Note: the PDK is modified. The flow below ran on ASAP7 with modified .lib files, in which the cells' delays, pin capacitances and power were randomly rescaled. The results are therefore not those of the original ASAP7. The other PDK files (.lef, .gds, wire RC) are unchanged.

## src/rtl/gate_input_debounce_if.sv

```systemverilog
// Signal bundle between a raw two-channel source and the debouncer that
// feeds a two-input gate. The master side drives the raw lines and observes
// the conditioned levels; the slave side is the debouncer itself.
interface gate_input_debounce_if;
    logic in1_raw;
    logic in2_raw;
    logic in1;
    logic in2;
    logic chg;
    logic in1_rise;
    logic in1_fall;
    logic in2_rise;
    logic in2_fall;

    modport master (
        output in1_raw, in2_raw,
        input  in1, in2, chg, in1_rise, in1_fall, in2_rise, in2_fall
    );

    modport slave (
        input  in1_raw, in2_raw,
        output in1, in2, chg, in1_rise, in1_fall, in2_rise, in2_fall
    );
endinterface

```

## src/rtl/gate_input_debounce.sv

```systemverilog
// Two-channel input conditioner: each raw line is synchronized with two
// flops, then debounced by a STABLE/PEND state machine. A new level is
// accepted only after it has held for DEBOUNCE_CYCLES synchronized cycles.
// chg pulses for one cycle after either debounced level changes.
// Optional macro GATE_IN_EDGE_STROBE_EN builds registered per-edge pulses
// (in1_rise/in1_fall/in2_rise/in2_fall); without it those ports are tied 0.
module gate_input_debounce #(
    parameter int DEBOUNCE_CYCLES = 4,
    parameter int CNT_W           = $clog2(DEBOUNCE_CYCLES + 1)
) (
    input  logic                 clk,
    input  logic                 rst_n,
    gate_input_debounce_if.slave bus
);

    typedef enum logic {
        ST_STABLE = 1'b0,
        ST_PEND   = 1'b1
    } state_e;

    // Count value at which a pending level has held long enough.
    localparam logic [CNT_W-1:0] CNT_LAST = CNT_W'(DEBOUNCE_CYCLES - 1);

    logic [1:0] raw;
    logic [1:0] out_w;
    logic [1:0] accept_w;

    assign raw = {bus.in2_raw, bus.in1_raw};

    for (genvar ch = 0; ch < 2; ch++) begin : g_chan
        logic             sync1_q;
        logic             s_q;
        logic             out_q;
        state_e           state_q;
        logic [CNT_W-1:0] cnt_q;
        logic             accept;

        // Two-flop synchronizer; only s_q is used downstream.
        // NOTE: sequential state uses non-blocking assignments so every flop
        // samples the pre-edge value and the chain really is two stages deep.
        always_ff @(posedge clk or negedge rst_n) begin
            if (!rst_n) begin
                sync1_q <= 1'b0;
                s_q     <= 1'b0;
            end else begin
                sync1_q <= raw[ch];
                s_q     <= sync1_q;
            end
        end

        // The counter is 0 while STABLE, so one compare covers both the
        // immediate accept when DEBOUNCE_CYCLES == 1 and the end of a PEND run.
        assign accept = (s_q != out_q) && (cnt_q == CNT_LAST);

        // Debounce FSM: a differing level must hold DEBOUNCE_CYCLES cycles;
        // any return to the current level abandons the count.
        always_ff @(posedge clk or negedge rst_n) begin
            if (!rst_n) begin
                state_q <= ST_STABLE;
                cnt_q   <= '0;
                out_q   <= 1'b0;
            end else begin
                case (state_q)
                    ST_STABLE: begin
                        if (s_q != out_q) begin
                            if (accept) begin
                                out_q <= s_q;
                            end else begin
                                state_q <= ST_PEND;
                                cnt_q   <= CNT_W'(1);
                            end
                        end
                    end
                    ST_PEND: begin
                        if (s_q == out_q) begin
                            state_q <= ST_STABLE;
                            cnt_q   <= '0;
                        end else if (accept) begin
                            out_q   <= s_q;
                            state_q <= ST_STABLE;
                            cnt_q   <= '0;
                        end else begin
                            cnt_q <= cnt_q + CNT_W'(1);
                        end
                    end
                    default: begin
                        state_q <= ST_STABLE;
                        cnt_q   <= '0;
                    end
                endcase
            end
        end

        assign out_w[ch]    = out_q;
        assign accept_w[ch] = accept;
    end

    logic chg_q;

    // One change pulse per edge, even when both channels accept together.
    always_ff @(posedge clk or negedge rst_n) begin
        if (!rst_n) begin
            chg_q <= 1'b0;
        end else begin
            chg_q <= |accept_w;
        end
    end

    assign bus.in1 = out_w[0];
    assign bus.in2 = out_w[1];
    assign bus.chg = chg_q;

`ifdef GATE_IN_EDGE_STROBE_EN
    logic [1:0] rise_q;
    logic [1:0] fall_q;

    // An accept always flips the level, so the current level gives direction.
    always_ff @(posedge clk or negedge rst_n) begin
        if (!rst_n) begin
            rise_q <= '0;
            fall_q <= '0;
        end else begin
            rise_q <= accept_w & ~out_w;
            fall_q <= accept_w &  out_w;
        end
    end

    assign bus.in1_rise = rise_q[0];
    assign bus.in1_fall = fall_q[0];
    assign bus.in2_rise = rise_q[1];
    assign bus.in2_fall = fall_q[1];
`else
    assign bus.in1_rise = 1'b0;
    assign bus.in1_fall = 1'b0;
    assign bus.in2_rise = 1'b0;
    assign bus.in2_fall = 1'b0;
`endif

endmodule

```

## src/flat_wrapper.sv

```systemverilog
// flat-port wrapper written by rule: the top's interface ports become plain ports
module gate_input_debounce_flat 
#(
    parameter int DEBOUNCE_CYCLES = 4,
    parameter int CNT_W           = $clog2(DEBOUNCE_CYCLES + 1)
)
  (clk, rst_n, bus_in1_raw, bus_in2_raw, bus_in1, bus_in2, bus_chg, bus_in1_rise, bus_in1_fall, bus_in2_rise, bus_in2_fall);
  gate_input_debounce_if bus_i ();
  input  logic clk;
  input  logic rst_n;
  input wire logic [$bits(bus_i.in1_raw)-1:0] bus_in1_raw;
  input wire logic [$bits(bus_i.in2_raw)-1:0] bus_in2_raw;
  output wire logic [$bits(bus_i.in1)-1:0] bus_in1;
  output wire logic [$bits(bus_i.in2)-1:0] bus_in2;
  output wire logic [$bits(bus_i.chg)-1:0] bus_chg;
  output wire logic [$bits(bus_i.in1_rise)-1:0] bus_in1_rise;
  output wire logic [$bits(bus_i.in1_fall)-1:0] bus_in1_fall;
  output wire logic [$bits(bus_i.in2_rise)-1:0] bus_in2_rise;
  output wire logic [$bits(bus_i.in2_fall)-1:0] bus_in2_fall;
  assign bus_i.in1_raw = bus_in1_raw;
  assign bus_i.in2_raw = bus_in2_raw;
  assign bus_in1 = bus_i.in1;
  assign bus_in2 = bus_i.in2;
  assign bus_chg = bus_i.chg;
  assign bus_in1_rise = bus_i.in1_rise;
  assign bus_in1_fall = bus_i.in1_fall;
  assign bus_in2_rise = bus_i.in2_rise;
  assign bus_in2_fall = bus_i.in2_fall;
  gate_input_debounce #(.DEBOUNCE_CYCLES(DEBOUNCE_CYCLES), .CNT_W(CNT_W)) u_core (.clk(clk), .rst_n(rst_n), .bus(bus_i));
endmodule
```

## config.mk

```make
export PLATFORM = asap7
export DESIGN_NAME = gate_input_debounce_flat
export DESIGN_NICKNAME = d
export VERILOG_FILES = /design/src/rtl/gate_input_debounce_if.sv /design/src/rtl/gate_input_debounce.sv /design/src/flat_wrapper.sv
export SDC_FILE = /design/constraint.sdc
export NUM_CORES = 1
export LEC_CHECK = 0
export BUFFER_PORTS_ARGS = -buffer_cell BUFx2_ASAP7_75t_R
export CAP_MARGIN = 5
export CORE_MARGIN = 2.5
export CORE_UTILIZATION = 54
export CORNER = TC
export CTS_CLUSTER_SIZE = 24
export DETAILED_ROUTE_END_ITERATION = 8
export MAX_ROUTING_LAYER = M5
export PLACE_DENSITY = 0.77
export SLEW_MARGIN = 20
export SYNTH_ARGS = -nofsm -noshare
export SYNTH_HDL_FRONTEND = slang
export SYNTH_SLANG_ARGS = --single-unit
export TC_NLDM_LIB_FILES = /design/modified/asap7sc7p5t_AO_RVT_TT_nldm_211120.lib /design/modified/asap7sc7p5t_INVBUF_RVT_TT_nldm_220122.lib /design/modified/asap7sc7p5t_OA_RVT_TT_nldm_211120.lib /design/modified/asap7sc7p5t_SIMPLE_RVT_TT_nldm_211120.lib /design/modified/asap7sc7p5t_SEQ_RVT_TT_nldm_220123.lib
```

## constraint.sdc

```tcl
# times in ps, capacitances in fF
create_clock -name clk -period 315 [get_ports clk]
set_clock_uncertainty 10 [all_clocks]
set_input_delay 0 -clock clk [delete_from_list [all_inputs] [get_ports clk]]
set_output_delay 0 -clock clk [all_outputs]
set_load 2 [all_outputs]
```

## asap7_excerpts/config.mk

```make
# Some lines of asap7/config.mk
# A value set with ?= is a default, which the design's own settings replace.
export DONT_USE_CELLS          = *x1p*_ASAP7* *xp*_ASAP7*
export DONT_USE_CELLS          += SDF* ICG*
export PLACE_DENSITY ?= 0.60
export MIN_ROUTING_LAYER       ?= M2
export MIN_CLK_ROUTING_LAYER   ?= M4
export MAX_ROUTING_LAYER       ?= M7
```

## asap7_excerpts/tech.lef

```lef
# Some lines of asap7/lef/asap7_tech_1x_201209.lef
LAYER M2
  TYPE ROUTING ;
  DIRECTION HORIZONTAL ;
  WIDTH 0.018 ;
  PITCH 0.045 0.036 ;
END M2
LAYER M3
  TYPE ROUTING ;
  DIRECTION VERTICAL ;
  PITCH 0.036 ;
  WIDTH 0.018 ;
END M3
LAYER M4
  TYPE ROUTING ;
  DIRECTION HORIZONTAL ;
  PITCH 0.048 ;
  WIDTH 0.024 ;
END M4
LAYER M5
  TYPE ROUTING ;
  DIRECTION VERTICAL ;
  PITCH 0.048 ;
  WIDTH 0.024 ;
END M5
LAYER M6
  TYPE ROUTING ;
  DIRECTION HORIZONTAL ;
  PITCH 0.064 ;
  WIDTH 0.032 ;
END M6
LAYER M7
  TYPE ROUTING ;
  DIRECTION VERTICAL ;
  PITCH 0.064 ;
  WIDTH 0.032 ;
  TYPE ROUTING ;
  DIRECTION VERTICAL ;
END M7
# Some lines of asap7/lef/asap7sc7p5t_28_R_1x_220121a.lef
SITE asap7sc7p5t
  CLASS CORE ;
  SIZE 0.054 BY 0.270 ;
END asap7sc7p5t
```

## asap7_excerpts/setRC.tcl

```tcl
# Some lines of asap7/setRC.tcl
# Resistance in kohm and capacitance in fF, per um of wire. Final timing uses extracted values instead.
set_layer_rc -layer M2 -resistance 4.62311E-02 -capacitance 1.84542E-01
set_layer_rc -layer M3 -resistance 3.63251E-02 -capacitance 1.53955E-01
set_layer_rc -layer M4 -resistance 2.03083E-02 -capacitance 1.89434E-01
set_layer_rc -layer M5 -resistance 1.93005E-02 -capacitance 1.71593E-01
set_layer_rc -layer M6 -resistance 1.18619E-02 -capacitance 1.76146E-01
set_layer_rc -layer M7 -resistance 1.25311E-02 -capacitance 1.47030E-01
set_wire_rc -signal -resistance 3.23151E-02 -capacitance 1.73323E-01
set_wire_rc -clock -resistance 5.13971E-02 -capacitance 1.44549E-01
```

## asap7_excerpts/modified/cells.lib

```liberty
/* modified .lib (not the original values) */
/* Excerpt of the modified library that the flow read. Cells: for some kinds of gate, the type with
   the most total area after synthesis of run 1. It also covers part of the worst setup path after
   layout of run 1. Delay tables are given for some arcs of that path, cut to the rows and columns
   near its slews and loads. Further tables are examples, with their first few index points only.
   Units and nominal conditions, the same in each file, are given once. Other cells, attributes and
   tables are omitted. */
/* /design/modified/asap7sc7p5t_AO_RVT_TT_nldm_211120.lib (modified) */
library (asap7sc7p5t_AO_RVT_TT_nldm_211120) {
  delay_model : table_lookup;
  capacitive_load_unit (1,ff);
  leakage_power_unit : "1pW";
  time_unit : "1ps";
  voltage_unit : "1V";
  nom_voltage : 0.7;
  lu_table_template (delay_template_7x7_x1) {
    variable_1 : input_net_transition;
    variable_2 : total_output_net_capacitance;
  }
  power_lut_template (power_template_7x7_x1) {
    variable_1 : input_transition_time;
    variable_2 : total_output_net_capacitance;
  }
  cell (AOI21x1_ASAP7_75t_R) {
    area : 0.11664;
    leakage_power () {
      value : 90.1409;
    }
    pin (Y) {
      direction : output;
      function : "(!A1 * !B) + (!A2 * !B)";
      max_capacitance : 23.04;
      timing () {
        related_pin : "A1";
        timing_sense : negative_unate;
        timing_type : combinational;
        cell_rise (delay_template_7x7_x1) {
          index_1 ("5, 10, 20");
          index_2 ("0.36, 0.72");
          values ( \
            "10.7734, 12.7882", \
            "12.4179, 14.4135", \
            "14.8715, 17.2739" \
          );
        }
      }
      internal_power () {
        related_pin : "B";
        when : "(!A1 * !A2)";
        rise_power (power_template_7x7_x1) {
          index_1 ("5, 10");
          index_2 ("0.36, 0.72, 1.44");
          values ( \
            "0.27395, 0.278212, 0.283414", \
            "0.267745, 0.273047, 0.277843" \
          );
        }
      }
    }
    pin (A1) {
      direction : input;
      capacitance : 1.40178;
    }
    pin (A2) {
      direction : input;
      capacitance : 1.21374;
    }
    pin (B) {
      direction : input;
      capacitance : 1.42931;
    }
  }
}
/* /design/modified/asap7sc7p5t_INVBUF_RVT_TT_nldm_220122.lib (modified) */
library (asap7sc7p5t_INVBUF_RVT_TT_nldm_211120) {
  lu_table_template (delay_template_7x7_x1) {
    variable_1 : input_net_transition;
    variable_2 : total_output_net_capacitance;
  }
  cell (BUFx2_ASAP7_75t_R) {
    area : 0.0729;
    leakage_power () {
      value : 165.075;
    }
    pin (Y) {
      direction : output;
      function : "A";
      max_capacitance : 92.16;
    }
    pin (A) {
      direction : input;
      capacitance : 0.801418;
    }
  }
  cell (BUFx3_ASAP7_75t_R) {
    area : 0.08748;
    pin (Y) {
      direction : output;
      function : "A";
      max_capacitance : 92.16;
      timing () {
        related_pin : "A";
        timing_sense : positive_unate;
        timing_type : combinational;
        cell_rise (delay_template_7x7_x1) {
          index_1 ("10, 20, 40");
          index_2 ("1.44, 2.88");
          values ( \
            "34.9003, 39.7863", \
            "41.6146, 46.452", \
            "52.2793, 57.2608" \
          );
        }
      }
    }
    pin (A) {
      direction : input;
      capacitance : 0.944385;
    }
  }
  cell (INVx1_ASAP7_75t_R) {
    area : 0.04374;
    leakage_power () {
      value : 53.7167;
    }
    pin (Y) {
      direction : output;
      function : "!A";
      max_capacitance : 46.08;
    }
    pin (A) {
      direction : input;
      capacitance : 0.644725;
    }
  }
  cell (INVx2_ASAP7_75t_R) {
    area : 0.05832;
    pin (Y) {
      direction : output;
      function : "!A";
      max_capacitance : 92.16;
      timing () {
        related_pin : "A";
        timing_sense : negative_unate;
        timing_type : combinational;
        cell_rise (delay_template_7x7_x1) {
          index_1 ("40, 80");
          index_2 ("1.44, 2.88");
          values ( \
            "25.7232, 34.7445", \
            "34.6431, 47.1297" \
          );
        }
      }
    }
    pin (A) {
      direction : input;
      capacitance : 1.24052;
    }
  }
}
/* /design/modified/asap7sc7p5t_OA_RVT_TT_nldm_211120.lib (modified) */
library (asap7sc7p5t_OA_RVT_TT_nldm_211120) {
  lu_table_template (delay_template_7x7_x1) {
    variable_1 : input_net_transition;
    variable_2 : total_output_net_capacitance;
  }
  cell (OAI22x1_ASAP7_75t_R) {
    area : 0.1458;
    leakage_power () {
      value : 188.26;
    }
    pin (Y) {
      direction : output;
      function : "(!A1 * !A2) + (!B1 * !B2)";
      max_capacitance : 46.08;
      timing () {
        related_pin : "A1";
        timing_sense : negative_unate;
        timing_type : combinational;
        cell_rise (delay_template_7x7_x1) {
          index_1 ("5, 10");
          index_2 ("0.72, 1.44, 2.88");
          values ( \
            "10.8403, 13.9436, 20.0028", \
            "12.1481, 15.2606, 21.3693" \
          );
        }
      }
    }
    pin (A1) {
      direction : input;
      capacitance : 1.46627;
    }
    pin (A2) {
      direction : input;
      capacitance : 1.65523;
    }
    pin (B1) {
      direction : input;
      capacitance : 1.34088;
    }
    pin (B2) {
      direction : input;
      capacitance : 1.53685;
    }
  }
}
/* /design/modified/asap7sc7p5t_SIMPLE_RVT_TT_nldm_211120.lib (modified) */
library (asap7sc7p5t_SIMPLE_RVT_TT_nldm_211120) {
  lu_table_template (delay_template_7x7_x1) {
    variable_1 : input_net_transition;
    variable_2 : total_output_net_capacitance;
  }
  power_lut_template (power_template_7x7_x1) {
    variable_1 : input_transition_time;
    variable_2 : total_output_net_capacitance;
  }
  cell (AND2x2_ASAP7_75t_R) {
    area : 0.08748;
    leakage_power () {
      value : 169.258;
    }
    pin (Y) {
      direction : output;
      function : "(A * B)";
      max_capacitance : 92.16;
      timing () {
        related_pin : "A";
        timing_sense : positive_unate;
        timing_type : combinational;
        cell_rise (delay_template_7x7_x1) {
          index_1 ("5, 10, 20");
          index_2 ("1.44, 2.88");
          values ( \
            "22.3686, 26.4934", \
            "23.763, 27.8753", \
            "26.4204, 30.5257" \
          );
        }
      }
    }
    pin (A) {
      direction : input;
      capacitance : 0.531659;
    }
    pin (B) {
      direction : input;
      capacitance : 0.578954;
    }
  }
  cell (NAND2x1_ASAP7_75t_R) {
    area : 0.08748;
    leakage_power () {
      value : 93.9726;
    }
    pin (Y) {
      direction : output;
      function : "(!A) + (!B)";
      max_capacitance : 46.08;
      timing () {
        related_pin : "A";
        timing_sense : negative_unate;
        timing_type : combinational;
        cell_rise (delay_template_7x7_x1) {
          index_1 ("5, 10");
          index_2 ("0.72, 1.44");
          values ( \
            "13.1789, 16.9435", \
            "15.3575, 19.2456" \
          );
        }
      }
    }
    pin (A) {
      direction : input;
      capacitance : 1.00999;
    }
    pin (B) {
      direction : input;
      capacitance : 1.01014;
    }
  }
  cell (NOR2x1_ASAP7_75t_R) {
    area : 0.08748;
    leakage_power () {
      value : 73.8565;
    }
    pin (Y) {
      direction : output;
      function : "(!A * !B)";
      max_capacitance : 46.08;
      timing () {
        related_pin : "A";
        timing_sense : negative_unate;
        timing_type : combinational;
        cell_rise (delay_template_7x7_x1) {
          index_1 ("5, 10, 20");
          index_2 ("0.72, 1.44, 2.88");
          values ( \
            "16.4282, 21.3944, 31.1779", \
            "19.0897, 24.0951, 33.9295", \
            "23.3154, 28.8851, 38.7722" \
          );
        }
      }
      internal_power () {
        related_pin : "B";
        rise_power (power_template_7x7_x1) {
          index_1 ("5, 10");
          index_2 ("0.72, 1.44, 2.88");
          values ( \
            "0.216677, 0.220923, 0.223975", \
            "0.209807, 0.216342, 0.218154" \
          );
        }
      }
    }
    pin (A) {
      direction : input;
      capacitance : 1.0314;
    }
    pin (B) {
      direction : input;
      capacitance : 1.0477;
    }
  }
  cell (OR3x1_ASAP7_75t_R) {
    area : 0.08748;
    leakage_power () {
      value : 75.0777;
    }
    pin (Y) {
      direction : output;
      function : "(A) + (B) + (C)";
      max_capacitance : 46.08;
      timing () {
        related_pin : "A";
        timing_sense : positive_unate;
        timing_type : combinational;
        cell_rise (delay_template_7x7_x1) {
          index_1 ("5, 10, 20");
          index_2 ("0.72, 1.44");
          values ( \
            "16.0987, 19.8016", \
            "18.1263, 21.8222", \
            "21.605, 25.3099" \
          );
        }
      }
    }
    pin (A) {
      direction : input;
      capacitance : 0.834028;
    }
    pin (B) {
      direction : input;
      capacitance : 0.779817;
    }
    pin (C) {
      direction : input;
      capacitance : 0.780221;
    }
  }
  cell (TIEHIx1_ASAP7_75t_R) {
    area : 0.04374;
    leakage_power () {
      value : 0.710235;
    }
    pin (H) {
      direction : output;
      function : "1";
    }
  }
  cell (XNOR2x1_ASAP7_75t_R) {
    area : 0.17496;
    leakage_power () {
      value : 185.878;
    }
    pin (Y) {
      direction : output;
      function : "(A * B) + (!A * !B)";
      max_capacitance : 46.08;
      timing () {
        related_pin : "A";
        timing_sense : positive_unate;
        timing_type : combinational;
        when : "B";
        cell_rise (delay_template_7x7_x1) {
          index_1 ("5, 10");
          index_2 ("0.72, 1.44");
          values ( \
            "27.4468, 30.541", \
            "29.4909, 32.449" \
          );
        }
      }
    }
    pin (A) {
      direction : input;
      capacitance : 2.21856;
    }
    pin (B) {
      direction : input;
      capacitance : 2.21387;
    }
  }
}
/* /design/modified/asap7sc7p5t_SEQ_RVT_TT_nldm_220123.lib (modified) */
library (asap7sc7p5t_SEQ_RVT_TT_nldm_220123) {
  lu_table_template (delay_template_7x7) {
    variable_1 : input_net_transition;
    variable_2 : total_output_net_capacitance;
  }
  power_lut_template (passive_power_template_7x1) {
    variable_1 : input_transition_time;
  }
  cell (DFFASRHQNx1_ASAP7_75t_R) {
    area : 0.37908;
    leakage_power () {
      value : 193.332;
    }
    pin (QN) {
      direction : output;
      function : "IQN";
      max_capacitance : 46.08;
      timing () {
        related_pin : "CLK";
        timing_sense : non_unate;
        timing_type : rising_edge;
        cell_fall (delay_template_7x7) {
          index_1 ("40, 80");
          index_2 ("2.88, 5.76");
          values ( \
            "99.8066, 117.004", \
            "110.329, 127.531" \
          );
        }
      }
    }
    pin (CLK) {
      direction : input;
      capacitance : 0.462899;
      internal_power () {
        when : "(!D * !RESETN * !SETN * !QN)";
        rise_power (passive_power_template_7x1) {
          index_1 ("5, 10");
          values ( \
            "0.224292, 0.221851" \
          );
        }
      }
    }
    pin (D) {
      direction : input;
      capacitance : 0.561679;
    }
    pin (RESETN) {
      direction : input;
      capacitance : 0.73979;
    }
    pin (SETN) {
      direction : input;
      capacitance : 1.07945;
    }
    ff (IQN,IQNN) {
      clear : "!SETN";
      clocked_on : "CLK";
      next_state : "!D";
      preset : "!RESETN";
    }
  }
}
```

The following results are with the modified .lib, not the original.
# The excerpt's cells in the synthesized netlist of run 1
# synth_cell_usage
cell_type	n	total_area_um2
DFFASRHQNx1	15	5.686
NOR2x1	6	0.525
AOI21x1	4	0.467
INVx1	9	0.394
NAND2x1	4	0.350
XNOR2x1	2	0.350
BUFx2	4	0.292
AND2x2	2	0.175
OR3x1	2	0.175
OAI22x1	1	0.146
INVx2	2	0.117
TIEHIx1	1	0.044
other types (5)	11	1.123
total	63	9.842

# Worst setup path after layout of run 1, arc by arc
# Loads are pin plus wire capacitance. Wire resistance can move a delay away from a plain table lookup.
# layout_path_start
kind	flip-flop to output port
launch_clock_arrival_ps	98.8
# layout_arcs
cell_type	arc	edges	input_wire_delay_ps	input_transition_ps	load_fF	arc_delay_ps	out_arrival_ps
DFFASRHQNx1	CLK->QN	rise->fall	0.0	51.4	4.79	114.0	212.8
INVx2	A->Y	fall->rise	0.3	68.1	1.35	31.2	244.3
BUFx3	A->Y	rise->rise	0.2	35.7	2.27	52.7	297.2
# layout_path_end
t_arrival_ps	297.4
t_required_ps	305.0
setup_slack_ps	7.6

The following results are with the modified .lib, not the original.
==> results of run 1 <==
## kinds of logic (layout without fill, tap and decap cells)
logic type / Yosys count / after routing / share of synthesized area (%)
simple gates: 16 / 16 / 14.2
compound gates: 11 / 11 / 12.1
xor+xnor: 4 / 4 / 6.81
buf+inv: 15 / 32 / 8.15
other cells: 2 / 19 / 0.889
flops: 15 / 15 / 57.8
## what timing repair did
item,CTS,global route
hold buffers,9,0
setup buffers,2,0
setup endpoints to repair,2,2
endpoints found under the hold margin,17,0
pin swaps,0,0
resized for setup,2,2
## cell type report
class / count / area, µm² / share of cell area [%]
Sequential cell: 15 / 5.69 / 44.6
Multi-Input combinational cell: 31 / 3.27 / 25.6
Timing Repair Buffer: 17 / 1.30 / 10.2
Tap cell: 30 / 0.875 / 6.86
Tie cell: 19 / 0.831 / 6.51
Inverter: 11 / 0.539 / 4.23
Clock buffer: 3 / 0.219 / 1.71
Clock inverter: 1 / 0.0437 / 0.343
## power by group through the flow
stage	Clock [mW]	Sequential, mW	Combinational, mW
final	0.0282	0.0827	0.0961
after global routing	0.0307	0.0843	0.101
after CTS	0.0288	0.0824	0.0954
after detailed placement	0	0.0844	0.0855
after global placement	0	0.0833	0.0842
after floorplan	0	0.0818	0.0732
## worst max-delay path, stage by stage, from the launching register on
cell and delay, ps:
DFFASRHQNx1 114, INVx2 31, BUFx3 53
## cells in the mapped netlist
cell,count
AOI21x1,4
DFFASRHQNx1,15
AND2x2,2
OR3x1,2
INVx1,9
BUFx2,4
TIELOx1,1
XNOR2x1,2
NAND2x1,4
INVx2,2
NOR2x1,6
AO32x1,2
AO21x1,4
XNOR2x2,2
TIEHIx1,1
OAI22x1,1
AND3x1,2
## worst paths after layout
kind / from / to
max in group asynchronous: rst_n / u_core.bus.in1
hold / removal: rst_n / u_core.g_chan[0].cnt_q[0]
setup reg to reg: u_core.bus.in2 / u_core.g_chan[1].cnt_q[1]
setup / recovery: u_core.bus.in2 / bus_in2
min in group clk: bus_in2_raw / u_core.g_chan[1].sync1_q
hold reg to reg: u_core.g_chan[0].sync1_q / u_core.g_chan[0].s_q
## state kept, by name, summed over array words and instances (netlist names)
name                   cells
u_core.g_chan.cnt_q        6
u_core.g_chan.s_q          2
u_core.g_chan.state_q      2
u_core.g_chan.sync1_q      2
u_core.bus.chg             1
u_core.bus.in1             1
u_core.bus.in2             1
## layer usage
| metal | track usage [%] | wire, µm | part of all wire [%] | vias up |
|---|---|---|---|---|
| M1 | - | - | - | 236 |
| M2 | 4.21 | 44 | 28 | 318 |
| M3 | 4.86 | 81 | 51 | 37 |
| M4 | 1.91 | 24 | 15 | 10 |
| M5 | 1.65 | 9 | 5.7 | 0 |
| M6 | - | 0 | 0 | 0 |
| M7 | - | 0 | 0 | - |
## stage by stage
step           setup TNS (ps)  power (mW)  area, µm²  util [%]  worst slack (ps)
6_report                    0       0.207       12.8      74.8              7.60
2_1_floorplan               0       0.155       10.6         -              38.4
3_3_place_gp                0       0.167       11.6      68.0              28.3
3_5_place_dp                0       0.170       11.6      68.0              25.0
5_1_grt                 -2.60       0.216       12.8      74.8             -2.60
4_1_cts                     0       0.207       12.7      74.6              2.05
==> out/qor.yml, run 1 <==
clocking:
  clockBufferDepth: 2
  clockRootBuffer: "BUFx2"
  h-tree-depth: 1
  cts_made_buffers: 3
  cts.sinks: 15
  cts_tree: "built"
  clkLatencyLatePin_ps: 100
  clk_pin_slew_ps: 54
run_status:
  outcome: "complete, no violations"
finish:
  n_fill_cell: 76
  drive_gt1_share_pct: 28.9
  fin_nets: 102
  layout_commonest_cell: "BUFx2"
  final_cell_mix: "16 x BUFx2, 15 x DFFASRHQNx1, 15 x TIEHIx1"
  antenna_cells: 0
  area_growth_pct: 29.6
  fin_cells: 127
floorplan:
  initial_core_util_pct: 57.7
  pin_count: 11
  core_um2: 17.1
  dieHeight_um: 9.27
  die-area_um2: 85.9
  die_w_um: 9.27
  rows: 15
drt:
  wl_um: 158
  antenna_left: 0
  wl_per_cell_um: 1.24
  viasPerCell: 4.73
  drt_iter0_drc: 12
  route.vias.total: 601
  drc: 0
  drt_first_pass_iters: 3
placed_design:
  port_buffers: 6
  place_hpwl_um: 117
  dp.cells: 112
  gp_congestion: 0.501
setup_path:
  cp-start-kind: "flop"
  cp-end-kind: "output pin"
  timing_worst_setup_path_type: "flop to output pin"
  ff2ff_setup_slack_ps: 18
  worstPathRequired_ps: 305
  cp.arrival_ps: 297
  reg2reg_depth: 3
  crit_fanout: 3
timing:
  period_needed_ps: 307
  setup_viol: 0
  slew_viol_final: 0
  hold_viol: 0
  post-route-period-util_pct: 97.6
  worstMarginPinSlew_ps: 124
  relSlewSlack_pct: 61.3
  rsz0062_at_grt: "yes"
  fmax_mhz: 3250
  hold_ws_ps: 19.2
run:
  max-cap-violations: 0
global_route:
  grt_use_total_pct: 3.32
  first_global_vias: 584
  grt-ovfl-total: 0
  grt_first_pass_wirelength_um: 273
  grt_max_degree: 16
power:
  max-vdd-ir-drop_v: 0.00468
  power_density_nw_per_um2: 16200
  combPwrFrac_pct: 46.4
  power_frac_seq_pct: 39.9
  p_leak_nw: 6.18
  p_sw_mw: 0.0943
  p_clk_share_pct: 13.6
  switching_share_pct: 45.6
  p_int_mw: 0.113
synth:
  ys_warn_count: 1
  synth_top_area_share_pct: 57.8
  synth_area_um2: 9.84
  yosys-top-cells-area: "DFFASRHQNx1 58%, NOR2x1 5.3%, AOI21x1 4.7%"
  ys_ff_latch: 15
  yosysSeqAreaShare_pct: 57.8
  syn_inst: 63
  syn_avg_cell_area_um2: 0.156
  synth_cell_types: 17
  synth_area_leader_cell: "DFFASRHQNx1"
hold_path:
  min_path_type: "primary input to async pin"
Note: power is estimated with default switching activity, not from simulation.
==> inputs of run 2 (changes only) <==
==> constraint.sdc (replaced) <==
# times in ps, capacitances in fF
create_clock -name clk -period 315 [get_ports clk]
set_clock_uncertainty 10 [all_clocks]
set_input_delay 63 -clock clk [delete_from_list [all_inputs] [get_ports clk]]
set_output_delay 63 -clock clk [all_outputs]
set_load 2 [all_outputs]
The following results are with the modified .lib, not the original.
==> out/qor.yml, run 2 (synthesis results as in run 1) <==
setup_path:
  path_cells: "INVx2 > BUFx3"
  timing_worst_setup_path_type: "flop to output pin"
  cp.arrival_ps: 271
  crit_fanout: 2
  critPathMaxStageDelay_ps: 99
  worstPathRequired_ps: 242
  cpMaxStageDelayCell: "DFFASRHQNx1"
  cp-start-kind: "flop"
  cp-end-kind: "output pin"
floorplan:
  dieHeight_um: 9.27
  die_w_um: 9.27
  die-area_um2: 85.9
  rows: 15
  pin_count: 11
  initial_core_util_pct: 57.7
  core_um2: 17.1
placed_design:
  gp_congestion: 0.501
  place_hpwl_um: 117
  port_buffers: 6
  pre_cts_slack_ps: 25.0
finish:
  final_cell_mix: "15 x DFFASRHQNx1, 15 x TIEHIx1, 11 x BUFx2"
  largest_register_ffs: 6
  drive_gt1_share_pct: 28.4
  antenna_cells: 0
  fin_nets: 100
  area_growth_pct: 28.7
  final_util_pct: 74.3
  largest-register: "u_core.g_chan.cnt_q"
timing:
  relSlewSlack_pct: 59.6
  post-route-period-util_pct: 109
  fin_ws_ps: -29.3
  rsz0062_at_grt: "yes"
  setup_viol: 10
  worstMarginPinSlew_ps: 129
  slew_viol_final: 0
  period_needed_ps: 344
  fmax_mhz: 2900
  hold_viol: 0
drt:
  route.vias.total: 581
  antenna_left: 0
  wl_um: 152
  drt_iter0_drc: 12
  drc: 0
  wl_per_cell_um: 1.22
  drt-m2-wl_um: 47
  drt_first_pass_iters: 3
  wl_m3_um: 75
  viasPerCell: 4.65
  routed-wl-m4_um: 20
clocking:
  clkLatencyLatePin_ps: 100
  clockRootBuffer: "BUFx2"
  clockBufferDepth: 2
  clk_pin_slew_ps: 54
  cts.sinks: 15
  cts_tree: "built"
  h-tree-depth: 1
  cts_made_buffers: 3
run_status:
  violations: "negative setup slack"
  outcome: "finished, violations left"
run:
  max-cap-violations: 0
global_route:
  first_global_vias: 559
  grt_first_pass_wirelength_um: 261
  grt_use_total_pct: 3.21
  grt_max_degree: 16
  grt-ovfl-total: 0
power:
  p_leak_nw: 6.22
  power_density_nw_per_um2: 16800
  max-vdd-ir-drop_v: 0.00507
hold_path:
  min_path_type: "primary input to async pin"
run 2: cell types whose count changed in the layout (fill, tap and decap cells not counted), sizes merged:
cell  before  now
BUF       20   18
run 2: routing by layer:
metal,track usage [%],share of wire (%),vias up
M7,-,0,-
M6,-,0,0
M5,1.51,5.3,0
M4,1.82,13,10
M3,4.75,49,31
M2,4.09,31,307
M1,-,-,233
run 2: per-stage QoR:
| step | cell area [µm²] | hold slack (ps) | power, mW | setup TNS [ps] | std cells |
|---|---|---|---|---|---|
| 2_1_floorplan | 10.6 | 25.9 | 0.155 | 0 | 80 |
| 3_3_place_gp | 11.6 | 57.7 | 0.167 | 0 | 112 |
| 3_5_place_dp | 11.6 | 59.2 | 0.170 | 0 | 112 |
| 4_1_cts | 12.5 | 3.69 | 0.208 | -150 | 123 |
| 5_1_grt | 12.7 | 2.09 | 0.222 | -240 | 125 |
| 6_report | 12.7 | 6.55 | 0.213 | -141 | 125 |
run 2: cell type report:
| cell class | count | area [µm²] |
|---|---|---|
| tie cells | 19 | 0.831 |
| multi-input cells | 31 | 3.27 |
| fillers | 77 | 4.39 |
| clock inverters | 1 | 0.0437 |
| well taps | 30 | 0.875 |
| inverters | 11 | 0.554 |
| flip-flops and latches | 15 | 5.69 |
| repair buffers | 15 | 1.20 |
| clock buffers | 3 | 0.219 |
run 2: worst paths after layout:
check | slack, ps | from | depth (start not counted) | end
max in group asynchronous | 251 | rst_n | 2 | u_core.g_chan[0].sync1_q
min in group clk | 38 | bus_in2_raw | 3 | u_core.g_chan[1].sync1_q
setup reg to reg | -21 | u_core.bus.in2 | 4 | u_core.g_chan[1].cnt_q[2]
hold reg to reg | 57 | u_core.g_chan[0].sync1_q | 1 | u_core.g_chan[0].s_q
hold / removal | 7 | rst_n | 2 | u_core.bus.chg
setup / recovery | -29 | u_core.bus.in2 | 2 | bus_in2
run 2: what timing repair did:
item,in CTS,in global routing
pin swaps,1,3
gates resized for setup,6,0
hold buffers,5,0
setup endpoints to repair,3,11
setup buffers,2,2
hold endpoints to repair,17,0
gates cloned,0,0
run 2: worst max-delay path: cells and delay by family, from the launching register on:
family	cells	cell delay, ps
buf+inv	2	74
flops	1	99
run 2: power by group:
| part | internal (mW) | switching [mW] | total, mW |
|---|---|---|---|
| clock | 0.0102 | 0.0179 | 0.0281 |
| sequential | 0.0591 | 0.0203 | 0.0794 |
| combinational | 0.0477 | 0.0575 | 0.105 |
| total | 0.117 | 0.0956 | 0.213 |
==> inputs of run 3 (changes only) <==
--- a/config.mk
+++ b/config.mk
@@ -13,7 +13,7 @@
 export CTS_CLUSTER_SIZE = 24
 export DETAILED_ROUTE_END_ITERATION = 8
 export MAX_ROUTING_LAYER = M5
-export PLACE_DENSITY = 0.77
+export PLACE_DENSITY = 0.89
 export SLEW_MARGIN = 20
 export SYNTH_ARGS = -nofsm -noshare
 export SYNTH_HDL_FRONTEND = slang
The following results are with the modified .lib, not the original.
==> out/qor.yml, run 3 (synthesis results as in run 1) <==
run_status:
  outcome: "finished, violations left"
  violations: "negative setup slack"
timing:
  period_needed_ps: 350
  post-route-period-util_pct: 111
  fin_tns_setup_ps: -130
  worstMarginPinSlew_ps: 123
  fmax_mhz: 2860
  slew_viol_final: 0
  fin_ws_ps: -34.6
  hold_ws_ps: 4.32
  setup_viol: 9
  relSlewSlack_pct: 61.5
  rsz0062_at_grt: "yes"
  hold_viol: 0
finish:
  multiInputGateArea_um2: 3.27
  n_fill_cell: 83
  antenna_cells: 0
  fin_area_um2: 12.7
  fin_nets: 100
  drive_gt1_share_pct: 28.4
  area_growth_pct: 28.7
  final_cell_mix: "15 x DFFASRHQNx1, 15 x TIEHIx1, 11 x BUFx2"
  largest_register_ffs: 6
  regArea_um2: 5.69
  largest-register: "u_core.g_chan.cnt_q"
power:
  p_total_mw: 0.212
  power_density_nw_per_um2: 16700
  p_leak_nw: 6.22
  max-vdd-ir-drop_v: 0.00427
global_route:
  grt_first_pass_wirelength_um: 251
  grt_max_degree: 16
  first_global_vias: 570
  grt-ovfl-total: 0
  grt_use_total_pct: 2.95
clocking:
  cts_tree: "built"
  h-tree-depth: 1
  clockBufferDepth: 2
  clk_pin_slew_ps: 52
  clockRootBuffer: "BUFx2"
  cts.sinks: 15
  clkLatencyLatePin_ps: 99
  cts_made_buffers: 3
setup_path:
  crit_fanout: 2
  r2r_start: "u_core.bus.in2"
  startpoint: "u_core.bus.in2"
  cp-start-kind: "flop"
  cpMaxStageDelayCell: "DFFASRHQNx1"
  path_cells: "INVx2 > BUFx3"
  ff2ff_setup_slack_ps: -17
  cp-end-kind: "output pin"
  crit_buf_inv: 2
  worstPathRequired_ps: 242
  cp.arrival_ps: 277
  timing.rr.end: "u_core.g_chan[1].cnt_q[2]"
  critPathMaxStageDelay_ps: 102
  cp_top_family: "flip-flops"
  timing_worst_setup_path_type: "flop to output pin"
  crit_end: "bus_in2"
  cp_num_cells: 2
  reg2reg_depth: 4
drt:
  routed-wl-m4_um: 22
  drc: 0
  drt-m2-wl_um: 50
  wl_per_cell_um: 1.18
  viasPerCell: 4.58
  drt_first_pass_iters: 2
  antenna_left: 0
  drt_iter0_drc: 16
  wl_um: 147
  wl_m3_um: 70
  route.vias.total: 573
floorplan:
  pin_count: 11
  dieHeight_um: 9.27
  die_w_um: 9.27
  rows: 15
  die-area_um2: 85.9
  core_um2: 17.1
  initial_core_util_pct: 57.7
placed_design:
  gp_congestion: 0.515
  dpl_cell_area_um2: 11.6
  place_hpwl_um: 118
  port_buffers: 6
hold_path:
  min_path_type: "primary input to async pin"
run:
  max-cap-violations: 0
[run 3: through the flow]
step | instances | setup WS, ps | utilization (%)
finish | 125 | -34.6 | 74.3
global route | 125 | -47.9 | 74.3
CTS | 123 | -29.2 | 73.2
detailed placement | 112 | 21.3 | 68.0
global placement | 112 | 31.3 | 68.0
floorplan | 80 | 38.4 | -
[run 3: worst min path at each step]
stage | slack, ps | start | end | depth (start not counted)
2_1_floorplan | 26 | rst_n | u_core.bus.chg | 0
3_3_place_gp | 59 | u_core.g_chan[1].sync1_q | u_core.g_chan[1].s_q | 1
3_5_place_dp | 60 | u_core.g_chan[0].sync1_q | u_core.g_chan[0].s_q | 1
4_1_cts | 4 | rst_n | u_core.g_chan[0].cnt_q[0] | 2
5_1_grt | 2 | rst_n | u_core.g_chan[0].cnt_q[0] | 2
6_report | 4 | rst_n | u_core.g_chan[0].cnt_q[0] | 2
[run 3: layout make-up]
cell class / instances / area share (%)
inverters: 11 / 4.37
well taps: 30 / 6.90
flip-flops and latches: 15 / 44.9
multi-input cells: 31 / 25.8
clock buffers: 3 / 1.73
clock inverters: 1 / 0.345
tie cells: 19 / 6.56
repair buffers: 15 / 9.44
[run 3: power breakdown]
group | internal (mW) | switching (mW) | total, mW
Sequential | 0.0591 | 0.0201 | 0.0792
Clock | 0.0102 | 0.0175 | 0.0277
Combinational | 0.0476 | 0.0574 | 0.105
Total | 0.117 | 0.0950 | 0.212
[run 3: worst reg2reg max path, stage delays in order (launching register included)]
cell and delay (ps):
DFFASRHQNx1 102, BUFx3 68, XNOR2x1 60, OR3x1 56
AOI21x1 18
[run 3: what timing repair did]
| item | in CTS | in global routing |
|---|---|---|
| setup buffers | 2 | 2 |
| resized for setup | 6 | 0 |
| hold endpoints to repair | 17 | 0 |
| endpoints found under the setup margin | 3 | 11 |
| hold buffers | 5 | 0 |
| pin swaps | 1 | 1 |
[run 3: routing by layer]
metal | vias up | share of wire, % | track usage [%]
M1 | 232 | - | -
M2 | 305 | 34 | 4.09
M3 | 28 | 48 | 4.19
M4 | 8 | 15 | 2.10
M5 | 0 | 2.0 | 0.848
M6 | 0 | 0 | -
M7 | - | 0 | -
